$ cat config.mk
export PLATFORM = asap7
export DESIGN_NAME = btn_debounce_step
export DESIGN_NICKNAME = d
export VERILOG_FILES = /design/src/rtl/btn_pkg.sv /design/src/rtl/btn_debounce_ch.sv /design/src/rtl/btn_debounce_step.sv
export SDC_FILE = /design/constraint.sdc
export NUM_CORES = 1
export LEC_CHECK = 0
export BUFFER_PORTS_ARGS = -buffer_cell BUFx2_ASAP7_75t_R
export CORE_UTILIZATION = 64
export CORNER = TC
export CTS_CLUSTER_SIZE = 25
export DETAILED_ROUTE_END_ITERATION = 7
export MAX_ROUTING_LAYER = M5
export PLACE_DENSITY_LB_ADDON = 0.25
export SYNTH_ARGS = -nofsm -noshare
export SYNTH_HDL_FRONTEND = slang
export SYNTH_SLANG_ARGS = --single-unit
$ cat constraint.sdc
# times in ps, capacitances in fF
create_clock -name clk -period 880 [get_ports clk]
set_clock_uncertainty 15 [all_clocks]
set_input_delay 44 -clock clk [delete_from_list [all_inputs] [get_ports clk]]
set_output_delay 44 -clock clk [all_outputs]
set_load 2 [all_outputs]
$ cat src/rtl/btn_pkg.sv
// btn_pkg: timing defaults, repeat FSM encoding and width helper for the button conditioner.
package btn_pkg;
  localparam int DEBOUNCE_10MS_100MHZ = 1_000_000;
  localparam int REPEAT_DELAY_500MS   = 50_000_000;
  localparam int REPEAT_PERIOD_100MS  = 10_000_000;
  typedef enum logic [1:0] {IDLE = 2'd0, DELAY = 2'd1, REPEAT = 2'd2} rpt_state_e;
  function automatic int clog2(input int v);
    int r = 0;
    for (int x = v - 1; x > 0; x = x >> 1) r++;
    return r;
  endfunction
endpackage

$ cat src/rtl/btn_debounce_ch.sv
// btn_debounce_ch: one channel of sync, debounce and edge pulses; BTN_AUTO_REPEAT_EN adds the auto-repeat FSM.
module btn_debounce_ch
  import btn_pkg::*;
#(
`ifdef BTN_AUTO_REPEAT_EN
  parameter int REPEAT_DELAY    = REPEAT_DELAY_500MS,
  parameter int REPEAT_PERIOD   = REPEAT_PERIOD_100MS,
`endif
  parameter int DEBOUNCE_CYCLES = DEBOUNCE_10MS_100MHZ
) (
  input  logic clk,
  input  logic rst,
  input  logic btn_i,
  output logic level_o,
  output logic rise_o,
  output logic fall_o,
  output logic step_o
);
  localparam int CW = clog2(DEBOUNCE_CYCLES + 1);
  logic s1_q, s2_q, level_q, rise_q, fall_q;
  logic flip, rise_d, fall_d;
  logic [CW-1:0] cnt_q, cnt_d;
  always_comb begin
    flip   = s2_q != level_q && cnt_q == CW'(DEBOUNCE_CYCLES - 1);
    rise_d = flip & ~level_q;
    fall_d = flip & level_q;
    cnt_d  = (s2_q == level_q || flip) ? '0 : cnt_q + 1'b1;
  end
  always_ff @(posedge clk or posedge rst)
    if (rst) begin
      s1_q    <= 1'b0;
      s2_q    <= 1'b0;
      level_q <= 1'b0;
      rise_q  <= 1'b0;
      fall_q  <= 1'b0;
      cnt_q   <= '0;
    end else begin
      s1_q    <= btn_i;
      s2_q    <= s1_q;
      level_q <= level_q ^ flip;
      rise_q  <= rise_d;
      fall_q  <= fall_d;
      cnt_q   <= cnt_d;
    end
  assign level_o = level_q;
  assign rise_o  = rise_q;
  assign fall_o  = fall_q;
`ifdef BTN_AUTO_REPEAT_EN
  localparam int RW = clog2((REPEAT_DELAY > REPEAT_PERIOD ? REPEAT_DELAY : REPEAT_PERIOD) + 1);
  rpt_state_e st_q;
  logic [RW-1:0] rcnt_q;
  logic step_q, rep;
  assign rep = (st_q == DELAY && rcnt_q == RW'(REPEAT_DELAY - 1)) ||
               (st_q == REPEAT && rcnt_q == RW'(REPEAT_PERIOD - 1));
  // a release overrides any repeat tick that lands on the same edge
  always_ff @(posedge clk or posedge rst)
    if (rst) begin
      st_q   <= IDLE;
      rcnt_q <= '0;
      step_q <= 1'b0;
    end else begin
      step_q <= rise_d | (rep & ~fall_d);
      if (fall_d) begin
        st_q   <= IDLE;
        rcnt_q <= '0;
      end else if (rise_d) begin
        st_q   <= DELAY;
        rcnt_q <= '0;
      end else if (rep) begin
        st_q   <= REPEAT;
        rcnt_q <= '0;
      end else if (st_q != IDLE) rcnt_q <= rcnt_q + 1'b1;
    end
  assign step_o = step_q;
`else
  assign step_o = rise_q;
`endif
endmodule

$ cat src/rtl/btn_debounce_step.sv
// btn_debounce_step: N-channel button conditioner with a registered any-pressed flag; BTN_AUTO_REPEAT_EN enables auto-repeat steps.
module btn_debounce_step
  import btn_pkg::*;
#(
  parameter int N               = 4,
  parameter int DEBOUNCE_CYCLES = DEBOUNCE_10MS_100MHZ,
  parameter int REPEAT_DELAY    = REPEAT_DELAY_500MS,
  parameter int REPEAT_PERIOD   = REPEAT_PERIOD_100MS
) (
  input  logic         clk,
  input  logic         RST,
  input  logic [N-1:0] btn_in,
  output logic [N-1:0] btn_level,
  output logic [N-1:0] btn_rise,
  output logic [N-1:0] btn_fall,
  output logic [N-1:0] btn_step,
  output logic         any_level
);
  logic any_q;
  if (DEBOUNCE_CYCLES < 1 || REPEAT_DELAY < 1 || REPEAT_PERIOD < 1) begin : g_bad_cfg
    $error("btn_debounce_step: DEBOUNCE_CYCLES, REPEAT_DELAY and REPEAT_PERIOD must be >= 1");
  end
  for (genvar i = 0; i < N; i++) begin : g_ch
    btn_debounce_ch #(
`ifdef BTN_AUTO_REPEAT_EN
      .REPEAT_DELAY(REPEAT_DELAY),
      .REPEAT_PERIOD(REPEAT_PERIOD),
`endif
      .DEBOUNCE_CYCLES(DEBOUNCE_CYCLES)
    ) u_ch (
      .clk(clk),
      .rst(RST),
      .btn_i(btn_in[i]),
      .level_o(btn_level[i]),
      .rise_o(btn_rise[i]),
      .fall_o(btn_fall[i]),
      .step_o(btn_step[i])
    );
  end
  always_ff @(posedge clk or posedge RST)
    if (RST) any_q <= 1'b0;
    else any_q <= |btn_level;
  assign any_level = any_q;
endmodule

# ---- Yosys cells after proc, flatten, opt, wreduce, memory -nomap -nowiden
# Index checks and enable logic that the tools add are counted.
# Widths: inputs -> output; s select.
dict set report word_totals {
  reg_bits 101
  in_bits 6
  output_inout_bits 17
  elab_cells 70
}
dict set report op_classes {
  addsub 4
  n_eq_ne 12
  muxes 4
  bitwise_logic 16
  reduce_logical 9
}
# operator count
set ops {}
lappend ops {{$add 20x1->20 const B} 4}
lappend ops {{$eq 20x20->1 const B} 4}
lappend ops {{$mux 20} 4}
lappend ops {{$and 1x1->1} 8}
lappend ops {{$eq 1x1->1} 4}
lappend ops {{$logic_and 1x1->1} 4}
lappend ops {{$logic_or 1x1->1} 4}
lappend ops {{$ne 1x1->1} 4}
lappend ops {{$not 1->1} 4}
lappend ops {{$reduce_or 4->1} 1}
lappend ops {{$xor 1x1->1} 4}

# ---- Logic depth before layout (Yosys ltp)
# Gate-level depths: netlist (run 1).
dict set report logic_depth {
  depth_word 4
  depth_mapped 7
  depth_no_buf 4
}

# ---- Hierarchy
# Synthesis (run 1) repeated with hierarchy kept, for this count alone.
dict set report hier_totals {
  cells_unflattened 521
  area_unflattened_um2 80.861
}
# mod instances cells_each area_per_inst_um2 seq_area_each_um2
set modules_own_cells {}
lappend modules_own_cells {btn_debounce_ch 4 129 20.062 9.477}
lappend modules_own_cells {btn_debounce_step 1 5 0.612 0.379}

# ---- Worst setup path after synthesis (run 1)
# Ideal clock, no wire load.
dict set report synth_path {
  kind {flip-flop to flip-flop}
  startpoint {register g_ch[3].u_ch.cnt_q[0]}
  endpoint {register g_ch[3].u_ch.cnt_q[19]}
  setup_time_ps 19.7
  arrival_ps 254.5
  required_ps 845.3
  slack_ps 590.8
  path_stages_with_launch 7
  n_path_buf 2
  period_less_slack_ps 289.2
  path_cell_list {DFFASRHQNx1 OR5x1 BUFx3 OR4x1 BUFx6f OAI21x1 AND3x2}
}
dict set report synth_via {
  elab_chain_len 4
  elab_cells_between_ends 5
  classes_between {add/sub (1); eq/ne (1); mux (1); reduce/logical (2)}
}
# item line_no
set synth_lines {}
lappend synth_lines {{start: declaration} btn_debounce_ch.sv:22} ;# logic [CW-1:0] cnt_q, cnt_d;
lappend synth_lines {{start signal: assignment} btn_debounce_ch.sv:43} ;# cnt_q <= cnt_d;
lappend synth_lines {{branches (longest 3 deep; another with $add 20x1->20)} --}
lappend synth_lines {{$mux 20 (*)} btn_debounce_ch.sv:27} ;# cnt_d = (s2_q == level_q || flip) ? '0 : cnt_q + 1'b1;
lappend synth_lines {{named net g_ch[3].u_ch.cnt_d[19]} btn_debounce_ch.sv:22}
# Mark *: on every way through the listed nets, which the timed path passes.

# ---- Worst setup path after layout (run 1)
dict set report layout_path {
  startpoint {register g_ch[0].u_ch.cnt_q[0]}
  endpoint {register g_ch[0].u_ch.cnt_q[17]}
}
dict set report layout_via {
  elab_chain_len 4
  elab_cells_between_ends 5
  classes_between {add/sub (1); eq/ne (1); mux (1); reduce/logical (2)}
}
# item line_no
set layout_lines {}
lappend layout_lines {{start: declaration} btn_debounce_ch.sv:22}
lappend layout_lines {{start signal: assignment} btn_debounce_ch.sv:43}
lappend layout_lines {{branches (longest 3 deep; another with $add 20x1->20)} --}
lappend layout_lines {{$mux 20 (*)} btn_debounce_ch.sv:27}
lappend layout_lines {{named net g_ch[0].u_ch.cnt_d[17]} btn_debounce_ch.sv:22}
# Marked as above.

==> run metrics, run 1 <==
status finished clean; RSZ-0062 raised after global routing false; synthesized area 75.0 sq um; final setup TNS 0 ps; CTS Buf Count 9; CTS Buffer Depth 2; Pwr Total 162 uW; die area 164 sq um; gr ovfl total 0; drt total wl 1140 um; initial DRC count 142; worst hold path class input pin to flip-flop; DR vias 4764; Syn Inst Count 483; first-pass GRT wire length 1960 um; Syn. warnings 1; post-route ant nets 0; root buffer cell BUFx4; Startpoint Class flip-flop; Int Power 108 uW; DR WL/cell 1.67 um; Leak 54.2 nW; Critical Path RT 925 ps; num rows 39; clock latency on the worst-skew pair 66 ps; CTS tree done; Max VDD drop 1.48 mV; Area Overhead vs Synth 10.9%; Worst Max-Slew Pin Slew 206 ps; Distinct cells, synth 29; critical path endpoint category flip-flop; clock-pin slew on the worst setup and hold paths 29 ps; # diodes 0; Final Cycle Share 39.0%; Rel. slew slack 35.5%; DIE HEIGHT 12.8 um; fmax 2910 MHz; top_reg_cell synth DFFASRHQNx1; DP Wirelength 809 um; Sw Ratio 33.2%; Sink Count 101; first-pass detailed-route iteration total 4; Port Buf Inserts 22; CTS H-tree lvls 3; Via density 6.98; post-CTS repair timing setup buffer count 0; Seq/Total Area, Yosys 51.1%; final hold vios 0; Initial Util 66.2%; I/O pins 23; switching power 54.0 uW; Pins Over Slew Limit 0; Final Non-Filler Cells 683; Async SR Flop Fraction 100%; max-cap violation count 0; Comb pwr share 8.1%; Clock Power Share 41.7%; Tot GR Track Use 11.7%; dpl cells 653; PD cells 1950 nW/um^2; Yosys reg bits 101; Core Area 113 sq um; vias in the first global route 4416; crit path kind flip-flop to flip-flop; critical path peak fanout 20; Avg Inst Size Synth 0.155 sq um; DRC 0; # hold bufs at CTS 14; final setup vio count 0; largest net degree at the start of global routing 71; Worst Path Arrival 388 ps; Die W 12.8 um; PostCTS Resize Cnt 0; min Tclk post-route 343 ps; share of layout cells above drive strength 1 23.8%; RePlAce Congestion 0.539; fin nets 606; Seq pwr share 50.2%
## final cells by class
type	count	area, sq um
tie cells	101	4.42
well taps	78	2.27
fillers	591	30.0
multi-input cells	302	31.8
repair buffers	37	2.71
inverters	48	2.13
clock inverters	3	0.262
flip-flops and latches	101	38.3
clock buffers	13	1.21
## synthesized netlist by cell type (all sizes together), types with 3 or more instances
cell	number	area [sq um]
AND4	9	0.919
AO21	3	0.262
AO31	4	0.933
AND2	26	2.27
OAI21	25	2.92
NOR3	6	0.962
XOR2	14	2.25
OR5	9	1.05
NOR2	6	0.525
OR4	24	2.45
BUF	31	2.68
AND3	51	4.53
NAND2	35	3.06
XNOR2	8	1.30
OR3	39	3.41
INV	48	2.10
OR2	15	1.31
DFFASRHQN	101	38.3
AND5	7	0.816
OA31	4	0.875
OA211	13	1.52
## sequential cells by signal, summed over array words and instances (netlist names)
signal and count:
g_ch.u_ch.cnt_q 80, g_ch.u_ch.fall_o 4, g_ch.u_ch.level_o 4, g_ch.u_ch.rise_o 4, g_ch.u_ch.s1_q 4, g_ch.u_ch.s2_q 4, any_level 1
## power by group through the flow
| stage | clock network [mW] | logic, mW | registers (mW) |
|---|---|---|---|
| finish | 0.0677 | 0.0131 | 0.0815 |
| global route | 0.0724 | 0.0141 | 0.0816 |
| CTS | 0.0686 | 0.0130 | 0.0815 |
| detailed placement | 0 | 0.0119 | 0.0842 |
| global placement | 0 | 0.0118 | 0.0840 |
| floorplan | 0 | 0.0112 | 0.0839 |
## cells in the final DEF, fill, tap and decap left out, types with 2 or more instances in the layout
master	n
AND2x2	26
AND3x1	46
AND3x2	5
AND4x1	9
AND5x1	7
AO21x1	3
AO31x2	4
BUFx2	40
BUFx4	9
DFFASRHQNx1	101
INVx1	47
INVx3	2
NAND2x1	35
NOR2x1	6
NOR3x1	6
OA211x2	13
OA21x2	2
OA31x2	4
OAI21x1	25
OR2x2	15
OR3x1	39
OR4x1	24
OR5x1	9
TIEHIx1	101
XNOR2x2	7
XOR2x2	14
## metal layers
metal | share of wire (%) | wire [um] | vias up | global-route usage [%]
M2 | 36 | 416 | 2661 | 21.0
M6 | 0 | 0 | 0 | -
M1 | - | - | 1788 | -
M5 | 1.8 | 20 | 0 | 2.51
M4 | 8.7 | 99 | 21 | 1.94
M7 | 0 | 0 | - | -
M3 | 53 | 603 | 294 | 18.5
## stage by stage
| step | worst slack, ps | area, sq um | utilization, % | hold WS [ps] |
|---|---|---|---|---|
| floorplan | 553 | 79.3 | - | 18.6 |
| global placement | 552 | 80.6 | 71.3 | 33.0 |
| detailed placement | 547 | 80.6 | 71.3 | 33.1 |
| CTS | 542 | 83.1 | 73.5 | 8.38 |
| global route | 525 | 83.1 | 73.5 | 6.40 |
| finish | 537 | 83.1 | 73.5 | 10.1 |
## worst max-delay path: stages, from the launching register on
cell         delay [ps]
DFFASRHQNx1          80
OR5x1                84
OR4x1                51
OA31x2               48
OA211x2              54
## worst paths after layout
kind	start	slack, ps	cells after the start	endpoint
worst min register to register	g_ch[0].u_ch.s1_q	29	1	g_ch[0].u_ch.s2_q
worst max-delay path	g_ch[0].u_ch.cnt_q[0]	537	4	g_ch[0].u_ch.cnt_q[17]
worst max register to register	g_ch[0].u_ch.cnt_q[0]	537	4	g_ch[0].u_ch.cnt_q[17]
max in group asynchronous	RST	690	5	g_ch[0].u_ch.s1_q
worst min-delay path	btn_in[3]	10	4	g_ch[3].u_ch.s1_q
min in group asynchronous	RST	13	4	g_ch[3].u_ch.s1_q
## logic make-up (layout without fill, tap and decap cells)
logic type                Yosys count  after routing  synth area share [%]
other                               1            101                0.0584
and+or+nand+nor                   228            228                  28.7
xor gates and xnor gates           22             22                  4.73
DFF                               101            101                  51.1
AOI/OAI and AO/OA                  52             52                  9.10
buffers and inverters              79            101                  6.38
Note: power is estimated with default switching activity, not from simulation.
==> run 2: changes to the inputs <==
CORE_UTILIZATION = 56   (was 64)
clock period = 290 ps   (was 880 ps; I/O delays follow)
==> run metrics, run 2 (synthesis gave the netlist of run 1 again) <==
status complete, but fails checks; failing checks negative setup slack; clock-pin slew on the worst setup and hold paths 28 ps (about the same); DIE HEIGHT 13.6 um (+5.8%); CTS Buf Count 9 (unchanged); Leak 69.4 nW (+28%); R2R Path End g_ch[3].u_ch.cnt_q[10]; first-pass detailed-route iteration total 3 (-1); Final Non-Filler Cells 766 (+12%); flop2flop setup slack -0.7 ps (-538 ps); RSZ-0062 raised after global routing true; DR vias 5039 (+5.8%); # diodes 0 (unchanged); FF-to-FF path depth 5 (+1); root buffer cell BUFx4; I/O pins 23 (unchanged); max reg flops 80 (unchanged); clock latency on the worst-skew pair 67 ps (about the same); CP max stage cell OR5x1; Via density 6.58 (-5.7%); gr ovfl total 0 (unchanged); Die W 13.6 um (+5.8%); min Tclk post-route 291 ps (-52.4 ps); CP max stage delay 66 ps (-18 ps); Startpoint Class flip-flop; initial DRC count 156 (+9.9%); PD cells 5900 nW/um^2 (+200%); Placed Area 86.8 sq um (+7.7%); CTS tree done; DR WL/cell 1.66 um (-0.75%); DP Wirelength 902 um (+11%); num rows 42 (+7.7%); Area Overhead vs Synth 21.1%; critical path endpoint category flip-flop; CTS H-tree lvls 3 (unchanged); Worst Path Arrival 327 ps (-61 ps); fin nets 683 (+13%); crit path kind flip-flop to flip-flop; worst hold path class input pin to async pin; Pwr Total 536 uW (+230%); Levels on crit path 5 (+1); die area 184 sq um (+12%); DRC 0 (unchanged); fmax 3440 MHz (+18%); RePlAce Congestion 0.593 (+10%); final setup TNS -0.700 ps (-0.700 ps); vias in the first global route 4812 (+9.0%); commonest cells after routing, fill and taps aside DFFASRHQNx1, TIEHIx1, BUFx3, BUFx2, INVx1; Pins Over Slew Limit 0 (unchanged); Tot GR Track Use 11.8% (+0.076 points); Worst Max-Slew Pin Slew 180 ps (-26.7 ps); crit-path cells OR5x1, BUFx6f, OR4x1, XOR2x2, AND2x2; RR Startpoint g_ch[3].u_ch.cnt_q[1]; Sink Count 101 (unchanged); first-pass GRT wire length 2170 um (+10%); critical path peak fanout 5 (-75%); most flop-heavy register g_ch.u_ch.cnt_q; drt total wl 1270 um (+11%); dpl cells 723 (+11%); final setup margin -0.700 ps (-538 ps); Max VDD drop 2.77 mV (+87%); Initial Util 57.5% (-8.8 points); Fin Hold WS 3.77 ps (-6.34 ps); fin util 69.6% (-3.9 points); CTS Buffer Depth 2 (unchanged); CP bufs+invs 1 (+1); final hold vios 0 (unchanged); max-cap violation count 0 (unchanged); largest net degree at the start of global routing 40 (-44%); Core Area 130 sq um (+15%); Port Buf Inserts 22 (unchanged); final setup vio count 1 (+1); final instance area 90.7 sq um (+9.2%); worst slack, placed 2.83 ps (-545 ps); CP top delay family simple AND/OR/NAND/NOR gates; Critical Path RT 326 ps (-599 ps); Rel. slew slack 43.8% (+8.3 points); share of layout cells above drive strength 1 32.6% (+8.7 points); Final Cycle Share 100% (+61 points); post-route ant nets 0 (unchanged)
==> run 2: how the worst max path moves through the flow <==
stage / startpoint / end / slack [ps]
after floorplan: g_ch[3].u_ch.cnt_q[0] / g_ch[3].u_ch.cnt_q[19] / 0.7
after detailed placement: g_ch[3].u_ch.cnt_q[3] / g_ch[3].u_ch.cnt_q[10] / 3
after global routing: g_ch[3].u_ch.cnt_q[1] / g_ch[3].u_ch.cnt_q[10] / -4
after CTS: g_ch[3].u_ch.cnt_q[4] / g_ch[3].u_ch.cnt_q[10] / 1
final: g_ch[3].u_ch.cnt_q[1] / g_ch[3].u_ch.cnt_q[10] / -0.7
after global placement: g_ch[3].u_ch.cnt_q[4] / g_ch[3].u_ch.cnt_q[10] / 7
==> run 2: what timing repair did <==
| item | CTS | global route |
|---|---|---|
| endpoints found under the hold margin | 43 | 0 |
| gates cloned | 0 | 0 |
| hold buffers | 24 | 0 |
| endpoints found under the setup margin | 1 | 23 |
| setup buffers | 1 | 2 |
| gates resized for setup | 0 | 2 |
| pin swaps | 3 | 3 |
==> run 2: report_power, final <==
group / total (mW) / switching (mW) / leakage [nW] / internal [mW]
clock network: 0.237 / 0.131 / 2.24 / 0.106
registers: 0.244 / 0.00293 / 14.7 / 0.241
logic: 0.0551 / 0.0328 / 52.5 / 0.0223
==> run 2: cell type report <==
class / instances / area, sq um
Fill cell: 669 / 39.7
Sequential cell: 101 / 38.3
Multi-Input combinational cell: 302 / 31.9
Timing Repair Buffer: 114 / 9.80
Tie cell: 101 / 4.42
Tap cell: 84 / 2.45
Inverter: 48 / 2.13
Clock buffer: 14 / 1.65
Clock inverter: 2 / 0.160
==> run 2: routing by layer <==
metal / track usage, % / routed length [um] / part of all wire (%) / vias up
M1: - / - / - / 1941
M2: 19.5 / 467 / 37 / 2832
M3: 19.8 / 688 / 54 / 245
M4: 2.79 / 96 / 7.6 / 21
M5: 1.70 / 16 / 1.3 / 0
M6: - / 0 / 0 / 0
M7: - / 0 / 0 / -
==> run 2: tightest hold or removal path: cells and delay by family <==
| family | cells | cell delay [ps] |
|---|---|---|
| buffers and inverters | 6 | 105 |
==> run 3: changes to the inputs <==
CORE_UTILIZATION = 55   (was 56)
REMOVE_ABC_BUFFERS = 1   (was unset)
clock period = 350 ps   (was 290 ps; I/O delays follow)
==> run metrics, run 3 (synthesis gave the netlist of run 1 again) <==
status finished clean; post-route ant nets 0 (unchanged); flop2flop setup slack 38 ps (+39 ps); PostCTS Resize Cnt 0 (unchanged); routed wl M3 654 um (-4.9%); Sink Count 101 (unchanged); vias in the first global route 4411 (-8.3%); Tot GR Track Use 11.0% (-0.74 points); Port Buf Inserts 22 (unchanged); commonest cells after routing, fill and taps aside DFFASRHQNx1, TIEHIx1, INVx1, BUFx2, AND3x1; FF-to-FF path depth 4 (-1); Placed Area 81.8 sq um (-5.8%); Startpoint Class flip-flop; final instance area 85.4 sq um (-5.9%); max-cap violation count 0 (unchanged); fin nets 626 (-8.3%); DR WL/cell 1.71 um (+3.3%); root buffer cell BUFx4; worst hold path class input pin to async pin; RePlAce Congestion 0.527 (-11%); critical path endpoint category flip-flop; Final Non-Filler Cells 709 (-7.4%); Initial Util 56.9% (-0.53 points); Critical Path RT 397 ps (+71 ps); Worst Max-Slew Pin Slew 195 ps (+15.4 ps); Fin Hold WS 15.7 ps (+11.9 ps); fmax 3210 MHz (-6.8%); # diodes 0 (unchanged); max reg flops 80 (unchanged); DP Wirelength 848 um (-5.9%); die area 187 sq um (+1.6%); CTS Buf Count 9 (unchanged); min Tclk post-route 312 ps (+21.1 ps); Area Overhead vs Synth 13.9%; crit path kind flip-flop to flip-flop; initial DRC count 91 (-42%); RSZ-0062 raised after global routing false; dpl cells 669 (-7.5%); I/O pins 23 (unchanged); Die W 13.7 um (+0.77%); critical path peak fanout 19 (+14); first-pass GRT wire length 2030 um (-6.1%); PD cells 5030 nW/um^2 (-15%); CTS tree done; CTS Buffer Depth 2 (unchanged); first-pass detailed-route iteration total 4 (+1); clock latency on the worst-skew pair 69 ps (+2 ps); share of layout cells above drive strength 1 26.2% (-6.3 points); final setup TNS 0 ps (+0.700 ps); Via density 6.73 (+2.3%); DIE HEIGHT 13.7 um (+0.77%); M2 wire length 452 um (-3.2%); DR vias 4772 (-5.3%); largest net degree at the start of global routing 47 (+18%); final hold vios 0 (unchanged); Pins Over Slew Limit 0 (unchanged); Final Cycle Share 89.1% (-11 points); gr ovfl total 0 (unchanged); Worst Path Arrival 359 ps (+32 ps); fin util 64.9% (-4.7 points); final setup vio count 0 (-1); num rows 42 (unchanged); Max VDD drop 2.28 mV (-18%); Leak 57.2 nW (-18%); CTS H-tree lvls 3 (unchanged); M4 WL 80 um (-17%); clock-pin slew on the worst setup and hold paths 32 ps (+3 ps); most flop-heavy register g_ch.u_ch.cnt_q; Rel. slew slack 39.0% (-4.8 points); DRC 0 (unchanged); drt total wl 1210 um (-4.4%); Core Area 132 sq um (+0.94%)
==> run 3: layout make-up <==
class | instances | area, sq um
Clock buffer | 11 | 1.20
Inverter | 48 | 2.13
Multi-Input combinational cell | 302 | 31.8
Tie cell | 101 | 4.42
Clock inverter | 5 | 0.714
Sequential cell | 101 | 38.3
Fill cell | 660 | 46.2
Timing Repair Buffer | 57 | 4.37
Tap cell | 84 | 2.45
==> run 3: power by group <==
group	leakage (nW)	internal, mW	switching [mW]	total (mW)
sequential	14.7	0.199	0.00477	0.204
clock	2.08	0.0701	0.119	0.189
combinational	40.5	0.0133	0.0234	0.0368
==> run 3: worst paths after layout <==
check,end,startpoint
max reg2reg,g_ch[2].u_ch.cnt_q[15],g_ch[2].u_ch.cnt_q[1]
max,g_ch[2].u_ch.cnt_q[15],g_ch[2].u_ch.cnt_q[1]
min,g_ch[1].u_ch.cnt_q[1],RST
min in group clk,g_ch[1].u_ch.s1_q,btn_in[1]
min reg2reg,g_ch[2].u_ch.s2_q,g_ch[2].u_ch.s1_q
max in group asynchronous,g_ch[3].u_ch.cnt_q[14],RST
==> run 3: critical path, cell delays in order, from the launching register on <==
cell and delay, ps:
DFFASRHQNx1 77, OR5x1 73, OR2x2 39, OA31x2 47
OA211x2 52
==> run 3: through the flow <==
step / setup WS, ps / total power [mW]
5_1_grt: 26.8 / 0.446
6_report: 38.2 / 0.430
3_3_place_gp: 49.0 / 0.242
2_1_floorplan: 32.6 / 0.237
4_1_cts: 38.7 / 0.432
3_5_place_dp: 45.4 / 0.243
==> run 3: layer usage <==
layer | vias up | track usage [%] | part of all wire [%]
M1 | 1827 | - | -
M2 | 2728 | 18.8 | 37
M3 | 188 | 18.0 | 54
M4 | 29 | 2.39 | 6.6
M5 | 0 | 2.18 | 2.1
M6 | 0 | - | 0
M7 | - | - | 0
==> run 3: repair_timing <==
item / 4_1_cts / 5_1_grt
hold buffers: 24 / 0
endpoints found under the hold margin: 50 / 0
setup buffers: 0 / 0
